## config.mk

```make
export PLATFORM = asap7
export DESIGN_NAME = ivl_uvm_ovl_step_calc
export DESIGN_NICKNAME = d
export VERILOG_FILES = /design/src/rtl/ivl_uvm_ovl_step_pkg.sv /design/src/rtl/ivl_uvm_ovl_step_calc.sv
export SDC_FILE = /design/constraint.sdc
export NUM_CORES = 1
export LEC_CHECK = 0
export BUFFER_PORTS_ARGS = -buffer_cell BUFx2_ASAP7_75t_R
export CORE_AREA = 1 1 5.1 5.3
export CORNER = TC
export DETAILED_ROUTE_END_ITERATION = 6
export DIE_AREA = 0 0 6.1 6.3
export GPL_ROUTABILITY_DRIVEN = 0
export MAX_ROUTING_LAYER = M5
export PLACE_DENSITY = 0.32
export SYNTH_ARGS = -nofsm -noshare
export SYNTH_HDL_FRONTEND = slang
export SYNTH_SLANG_ARGS = --single-unit
```

## constraint.sdc

```tcl
# times in ps, capacitances in fF
create_clock -name vclk -period 300
set_input_delay 45 -clock vclk [all_inputs]
set_output_delay 45 -clock vclk [all_outputs]
set_load 1 [all_outputs]
```

## src/rtl/ivl_uvm_ovl_step_pkg.sv

```systemverilog
// Shared types and fire-bus indices for the step checker.
// Imported by the checker top and its step-arithmetic sub-module.
package ivl_uvm_ovl_step_pkg;

    typedef enum logic [1:0] {
        STEP_DEC = 2'd0,
        STEP_INC = 2'd1,
        STEP_ANY = 2'd2
    } step_mode_e;

    typedef enum logic {
        IDLE  = 1'b0,
        ARMED = 1'b1
    } state_e;

    localparam int FIRE_STEP  = 0;
    localparam int FIRE_XZ    = 1;
    localparam int FIRE_COVER = 2;

endpackage

```

## src/rtl/ivl_uvm_ovl_step_calc.sv

```systemverilog
// Step arithmetic and legality test between the held reference and the new sample.
// Purely combinational; no latency, no flow control.
module ivl_uvm_ovl_step_calc
    import ivl_uvm_ovl_step_pkg::*;
#(
    parameter int WIDTH      = 2,
    parameter int MODE       = 0,
    parameter int MIN_STEP   = 1,
    parameter int MAX_STEP   = 1,
    parameter int ALLOW_WRAP = 1
) (
    input  logic [WIDTH-1:0] prev,
    input  logic [WIDTH-1:0] test_expr,
    output logic [WIDTH:0]   dn,
    output logic [WIDTH:0]   up,
    output logic             wrap_dn,
    output logic             wrap_up,
    output logic             legal
);

    localparam logic [WIDTH:0] MIN_V = (WIDTH+1)'(MIN_STEP);
    localparam logic [WIDTH:0] MAX_V = (WIDTH+1)'(MAX_STEP);
    localparam logic [WIDTH:0] MASK  = {1'b0, {WIDTH{1'b1}}};

    logic dec_ok;
    logic inc_ok;

    // Differences are taken one bit wider, then folded back modulo 2**WIDTH.
    assign dn      = ({1'b0, prev} - {1'b0, test_expr}) & MASK;
    assign up      = ({1'b0, test_expr} - {1'b0, prev}) & MASK;
    assign wrap_dn = test_expr > prev;
    assign wrap_up = test_expr < prev;

    assign dec_ok = (dn >= MIN_V) && (dn <= MAX_V) && ((ALLOW_WRAP != 0) || !wrap_dn);
    assign inc_ok = (up >= MIN_V) && (up <= MAX_V) && ((ALLOW_WRAP != 0) || !wrap_up);

    always_comb begin
        legal = dec_ok | inc_ok;
        if (MODE == int'(STEP_DEC)) begin
            legal = dec_ok;
        end else if (MODE == int'(STEP_INC)) begin
            legal = inc_ok;
        end
    end

endmodule

```

==> results.cfg, run 1 <==
[run_status]
status = finished, final reports clean

[yosys]
synth_cell_types = 13
synth-seq-area-share_pct = 0
syn_avg_cell_area_um2 = 0.0995
synth_cells = 17
syn-cell-area_um2 = 1.69
yosys_warnings = 1

[cells_and_area]
regArea_um2 = 0
layout_commonest_cell = BUFx2
fin_area_um2 = 3.19
seq_cell_count = 0
nFillCells = 88
layout-drive-gt1-share_pct = 61.5
layout_common_cells = BUFx2 (11), INVx1 (2), NOR2x1 (2), TIELOx1 (2)
clkbuf_count = 0
fin_nets = 33
num_antenna_cells = 0
stdcell_count = 56
area_delta_synth_final_pct = 88.8

[sta]
finalWorstSetupSlack_ps = 87.5
slew_headroom_pct = 88.6
slew_viol_final = 0
finalSetupViolCount = 0
finalCriticalPeriod_ps = 213
tightest_slew_ps = 36.4
rsz0062_at_grt = no
fin_crit_sh_pct = 70.8
hold_viol_final = 0
fin_tns_setup_ps = 0
timing.fmax_ghz = 4.70

[worst_setup_path]
crit_path_max_fanout = 3
setup.worst_path.end_class = output pin
required_ps = 255
cp.arrival_ps = 168
start_kind = input pin
path_class = input pin to output pin

[detailed_routing]
firstDrtPassIters = 1
drt-initial-drc-count = 0
route.layer.m2.wl_um = 25
wl_m4_um = 5
routed_wl_um = 41
drcViolationCount = 0
antenna_left = 0
routedWlPerCell_um = 0.732
vias_per_cell = 2.63
vias = 147
dr_wl_m3_um = 10

[clock_network]
cts_setup_buffers = 0
cts_resized = 0
hold_buffers = 0

[power]
vdd_drop_max_mv = 0.569
p_leak_nw = 1.74
powerDensity_nw_per_um2 = 3550

[die]
start_util_pct = 10.3
rows = 15
dieWidth_um = 6.10
ioPinCount = 13
die_area_um2 = 38.4
die_h_um = 6.30
core_um2 = 16.4

[global_routing]
grt_usage_pct = 1.57
grt_max_degree = 6
overflow = 0
grt_pass1_vias = 156
grt_pass1_wl_um = 64

[placed_design]
port_buffers = 11
pre_cts_ws_ps = 87.9
dp_cells = 56
placed_area_um2 = 3.19
hpwl_um = 38.5

[flow_run]
cap_violations = 0

[min_path]
holdCritPathClass = input pin to output pin
[worst max-delay path, stage by stage]
cell	delay, ps
BUFx2	19
INVx2	12
NAND2x1	17
FAx1	42
INVx1	13
BUFx2	20
[worst paths after layout]
kind                     start    end  slack (ps)  depth (start not counted)
setup / recovery  test_expr[0]  up[1]          87                          6
hold / removal    test_expr[0]  legal         144                          3
[Yosys cell counts (all sizes together)]
library cell,count,area [um^2]
NAND2,1,0.0875
MAJ,1,0.131
BUF,3,0.219
TIELO,1,0.0437
AO21,1,0.102
NOR2,2,0.175
AND3,1,0.0875
XNOR2,2,0.335
XOR2,1,0.160
FA,1,0.204
INV,3,0.146
[per-layer routing]
| metal | global-route usage [%] | part of all wire (%) | vias up |
|---|---|---|---|
| M7 | - | 0 | - |
| M6 | - | 0 | 0 |
| M5 | 0 | 0 | 0 |
| M4 | 0.229 | 12 | 1 |
| M3 | 1.63 | 24 | 15 |
| M2 | 4.18 | 61 | 71 |
| M1 | - | - | 60 |
[metrics by stage]
step / hold WS, ps / power (W) / utilization (%)
floorplan: 105 / 0.00000682 / -
global route: 146 / 0.0000120 / 19.5
global placement: 144 / 0.0000114 / 19.5
finish: 144 / 0.0000113 / 19.5
detailed placement: 145 / 0.0000115 / 19.5
CTS: 145 / 0.0000115 / 19.5
[layout make-up]
cell class	count	area (um^2)	area share (%)
Tap cell	30	0.875	27.4
Timing Repair Buffer	11	0.802	25.1
Multi-Input combinational cell	10	1.28	40.2
Tie cell	2	0.0875	2.74
Inverter	3	0.146	4.57
[kinds of logic after synthesis]
kind of cell / count (synthesis) / share of synthesized area [%]
other: 1 / 2.59
and+or+nand+nor: 4 / 20.7
buffers and inverters: 6 / 21.6
xor gates and xnor gates: 3 / 29.3
AOI/OAI and AO/OA: 1 / 6.03
adders and majority gates: 2 / 19.8
[where the power goes]
group | switching (W) | leakage [nW] | internal [W]
registers | 0 | 0 | 0
clock network | 0 | 0 | 0
logic | 0.00000509 | 1.74 | 0.00000623
total | 0.00000509 | 1.74 | 0.00000623
(Power assumes the default switching activity.)
==> inputs of run 2 (changes only) <==
- clock period: 300 -> 215 ps (I/O delays scaled with it)
==> run 2 against run 1 <==
Net effect:
- worst setup slack got worse by 58 ps
- routed wire length down 2.4%
- first-iteration DRC count stayed put
- die area stayed put
- largest cell class unchanged
==> results.cfg, run 2 (synthesis results as in run 1) <==
[global_routing]
grt_max_degree = 6
grt_pass1_wl_um = 59
overflow = 0
grt_usage_pct = 1.45
grt_pass1_vias = 138

[cells_and_area]
area_delta_synth_final_pct = 88.8
seq_cell_count = 0
layout_common_cells = BUFx2 (11), INVx1 (2), NOR2x1 (2), TIELOx1 (2)
fin_nets = 33
clkbuf_count = 0
layout-drive-gt1-share_pct = 61.5
nFillCells = 88
layout_commonest_cell = BUFx2
num_antenna_cells = 0
multi_input_area_um2 = 1.28
finish.utilization_pct = 19.5
regArea_um2 = 0

[die]
core_um2 = 16.4
rows = 15
die_area_um2 = 38.4
start_util_pct = 10.3
ioPinCount = 13
die_h_um = 6.30
dieWidth_um = 6.10

[worst_setup_path]
required_ps = 183
path_class = input pin to output pin
cpPeakStageDelay_ps = 41
cp-startpoint = test_expr[0]
cp.arrival_ps = 153
crit_path_top_delay_cell = FAx1
cp-endpoint = up[1]
crit_path_max_fanout = 3
crit_chain = BUFx2 > INVx2 > NAND2x1 > FAx1 > INVx1 > BUFx2
setup.worst_path.end_class = output pin
cp_common_cell = BUFx2
start_kind = input pin

[detailed_routing]
vias = 150
drt-initial-drc-count = 0
antenna_left = 0
drcViolationCount = 0
firstDrtPassIters = 1
routed_wl_um = 40
vias_per_cell = 2.68
routedWlPerCell_um = 0.714

[run_status]
status = finished, final reports clean

[clock_network]
hold_buffers = 0
cts_setup_buffers = 0
cts_resized = 0

[sta]
slew_headroom_pct = 88.8
hold_viol_final = 0
tightest_slew_ps = 35.9
finalCriticalPeriod_ps = 186
slew_viol_final = 0
timing.fmax_ghz = 5.39
rsz0062_at_grt = no
finalSetupViolCount = 0
fin_tns_setup_ps = 0
fin_crit_sh_pct = 86.3

[power]
pwr-share-seq_pct = 0
p_comb_share_pct = 100.0
vdd_drop_max_mv = 0.813
powerDensity_nw_per_um2 = 4930
swShare_pct = 44.8
p_clk_share_pct = 0
switchingPower_w = 0.00000705
p_leak_nw = 1.74
power.internal_w = 0.00000870

[placed_design]
hpwl_um = 39.1
port_buffers = 11

[min_path]
holdCritPathClass = input pin to output pin

[flow_run]
cap_violations = 0
run 2: cell counts in the layout (fill, tap and decap cells not counted):
No cell type changed its count.
run 2: through the flow:
step           std cells  cell area [um^2]  setup slack (ps)  hold slack, ps    power, W
3_5_place_dp          56              3.19              29.4             119   0.0000160
6_report              56              3.19              29.5             119   0.0000157
5_1_grt               56              3.19              18.8             120   0.0000167
2_1_floorplan         18              1.74              76.2            79.4  0.00000952
4_1_cts               56              3.19              27.8             119   0.0000160
3_3_place_gp          56              3.19              30.1             119   0.0000159
run 2: cell type report:
type,instances,share of cell area [%]
Multi-Input combinational cell,10,40.2
Tap cell,30,27.4
Timing Repair Buffer,11,25.1
Inverter,3,4.57
Tie cell,2,2.74
run 2: worst min-delay path by stage:
stage / startpoint / to / slack [ps] / depth (start not counted)
global placement: test_expr[0] / legal / 119 / 3
global route: test_expr[0] / legal / 120 / 3
detailed placement: test_expr[0] / legal / 119 / 3
finish: test_expr[0] / legal / 119 / 3
CTS: test_expr[0] / legal / 119 / 3
floorplan: test_expr[1] / wrap_up / 79 / 1
run 2: worst max-delay path: cells and delay by family:
family | cells | cell delay (ps)
and+or+nand+nor | 1 | 17
adders and majority gates | 1 | 41
buffers and inverters | 4 | 62
run 2: power by group through the flow:
stage	Sequential [W]	Clock (W)	Combinational, W
floorplan	0	0	0.00000952
global placement	0	0	0.0000159
detailed placement	0	0	0.0000160
CTS	0	0	0.0000160
global route	0	0	0.0000167
finish	0	0	0.0000157
run 2: metal layers:
metal  up-vias  global-route usage [%]  wire, um
M1          60                       -         -
M3          13                    1.22        10
M5           0                       0         0
M2          76                    4.08        23
M4           1                   0.344         6
M7           -                       -         0
M6           0                       -         0
==> inputs of run 3 (changes only) <==
- CELL_PAD_IN_SITES_DETAIL_PLACEMENT: not set -> 1
- CELL_PAD_IN_SITES_GLOBAL_PLACEMENT: not set -> 2
- PLACE_DENSITY: 0.32 -> 0.52
==> run 3 against run 2 <==
Net effect:
- global-route usage rose by 0.22 points
- fmax decreased by 0.26%
- final area did not move
- hold slack got worse by 0.072 ps
- critical path type unchanged
- largest power group unchanged
==> results.cfg, run 3 (synthesis results as in run 1) <==
[detailed_routing]
antenna_left = 0
vias = 152
firstDrtPassIters = 1
routed_wl_um = 43
drcViolationCount = 0
vias_per_cell = 2.71
routedWlPerCell_um = 0.768
drt-initial-drc-count = 0

[worst_setup_path]
cp_top_family = buffers and inverters
required_ps = 183
cp_num_cells = 6
crit_path_top_delay_cell = FAx1
crit_chain = BUFx2 > INVx2 > NAND2x1 > FAx1 > INVx1 > BUFx2
cp_common_cell = BUFx2
cpPeakStageDelay_ps = 41
cp.arrival_ps = 154
path_buf_inv = 4
crit_path_max_fanout = 3
start_kind = input pin
setup.worst_path.end_class = output pin
path_class = input pin to output pin

[sta]
finalCriticalPeriod_ps = 186
tightest_slew_ps = 35.8
slew_viol_final = 0
fin_crit_sh_pct = 86.5
finalSetupViolCount = 0
fin_tns_setup_ps = 0
slew_headroom_pct = 88.8
rsz0062_at_grt = no
timing.fmax_ghz = 5.38
hold_viol_final = 0

[min_path]
hold_depth = 3
hp-start = test_expr[0]
holdPathEnd = legal
holdCritPathClass = input pin to output pin

[global_routing]
grt_pass1_wl_um = 67
grt_pass1_vias = 152
grt_max_degree = 6
overflow = 0
grt_usage_pct = 1.67

[die]
die_area_um2 = 38.4
dieWidth_um = 6.10
start_util_pct = 10.3
ioPinCount = 13
core_um2 = 16.4
rows = 15
die_h_um = 6.30

[power]
powerDensity_nw_per_um2 = 4940
vdd_drop_max_mv = 0.537
p_leak_nw = 1.74

[cells_and_area]
fin_nets = 33
layout_common_cells = BUFx2 (11), INVx1 (2), NOR2x1 (2), TIELOx1 (2)
layout_commonest_cell = BUFx2
regArea_um2 = 0
clkbuf_count = 0
seq_cell_count = 0
layout-drive-gt1-share_pct = 61.5
num_antenna_cells = 0
area_delta_synth_final_pct = 88.8
finish.utilization_pct = 19.5

[flow_run]
cap_violations = 0

[clock_network]
cts_resized = 0
cts_setup_buffers = 0
hold_buffers = 0

[placed_design]
hpwl_um = 41.9
port_buffers = 11

[run_status]
status = finished, final reports clean
==> run 3: final cells by class <==
class | instances | area [um^2]
Fill cell | 108 | 13.2
Inverter | 3 | 0.146
Multi-Input combinational cell | 10 | 1.28
Tap cell | 30 | 0.875
Tie cell | 2 | 0.0875
Timing Repair Buffer | 11 | 0.802
==> run 3: worst max-delay path by stage <==
| stage | endpoint | slack [ps] | startpoint |
|---|---|---|---|
| 2_1_floorplan | up[1] | 76 | test_expr[0] |
| 3_3_place_gp | up[1] | 30 | test_expr[0] |
| 3_5_place_dp | up[1] | 28 | test_expr[0] |
| 4_1_cts | up[1] | 27 | test_expr[0] |
| 5_1_grt | up[1] | 23 | test_expr[0] |
| 6_report | up[1] | 29 | test_expr[0] |
==> run 3: power by group <==
group / internal (W) / total (W) / switching [W]
registers: 0 / 0 / 0
clock network: 0 / 0 / 0
logic: 0.00000870 / 0.0000158 / 0.00000708
total: 0.00000870 / 0.0000158 / 0.00000708
==> run 3: worst min-delay path, cell delays in order <==
cell and delay (ps):
BUFx2 17, AO21x2 20, BUFx2 17
==> run 3: metrics by stage <==
stage	power [W]	hold WS (ps)	cell area (um^2)	setup WS, ps	std cells
3_3_place_gp	0.0000159	119	3.19	29.6	56
5_1_grt	0.0000167	121	3.19	22.7	56
4_1_cts	0.0000161	119	3.19	26.6	56
3_5_place_dp	0.0000161	119	3.19	27.7	56
2_1_floorplan	0.00000952	79.4	1.74	76.2	18
6_report	0.0000158	119	3.19	29.0	56
==> run 3: routing by layer <==
layer,wire length [um],track usage (%),share of wire [%],vias up
M1,-,-,-,60
M2,13,2.34,30,72
M3,18,2.60,42,13
M4,5,0.573,12,7
M5,4,0.762,9.3,0
M6,0,-,0,0
M7,0,-,0,-
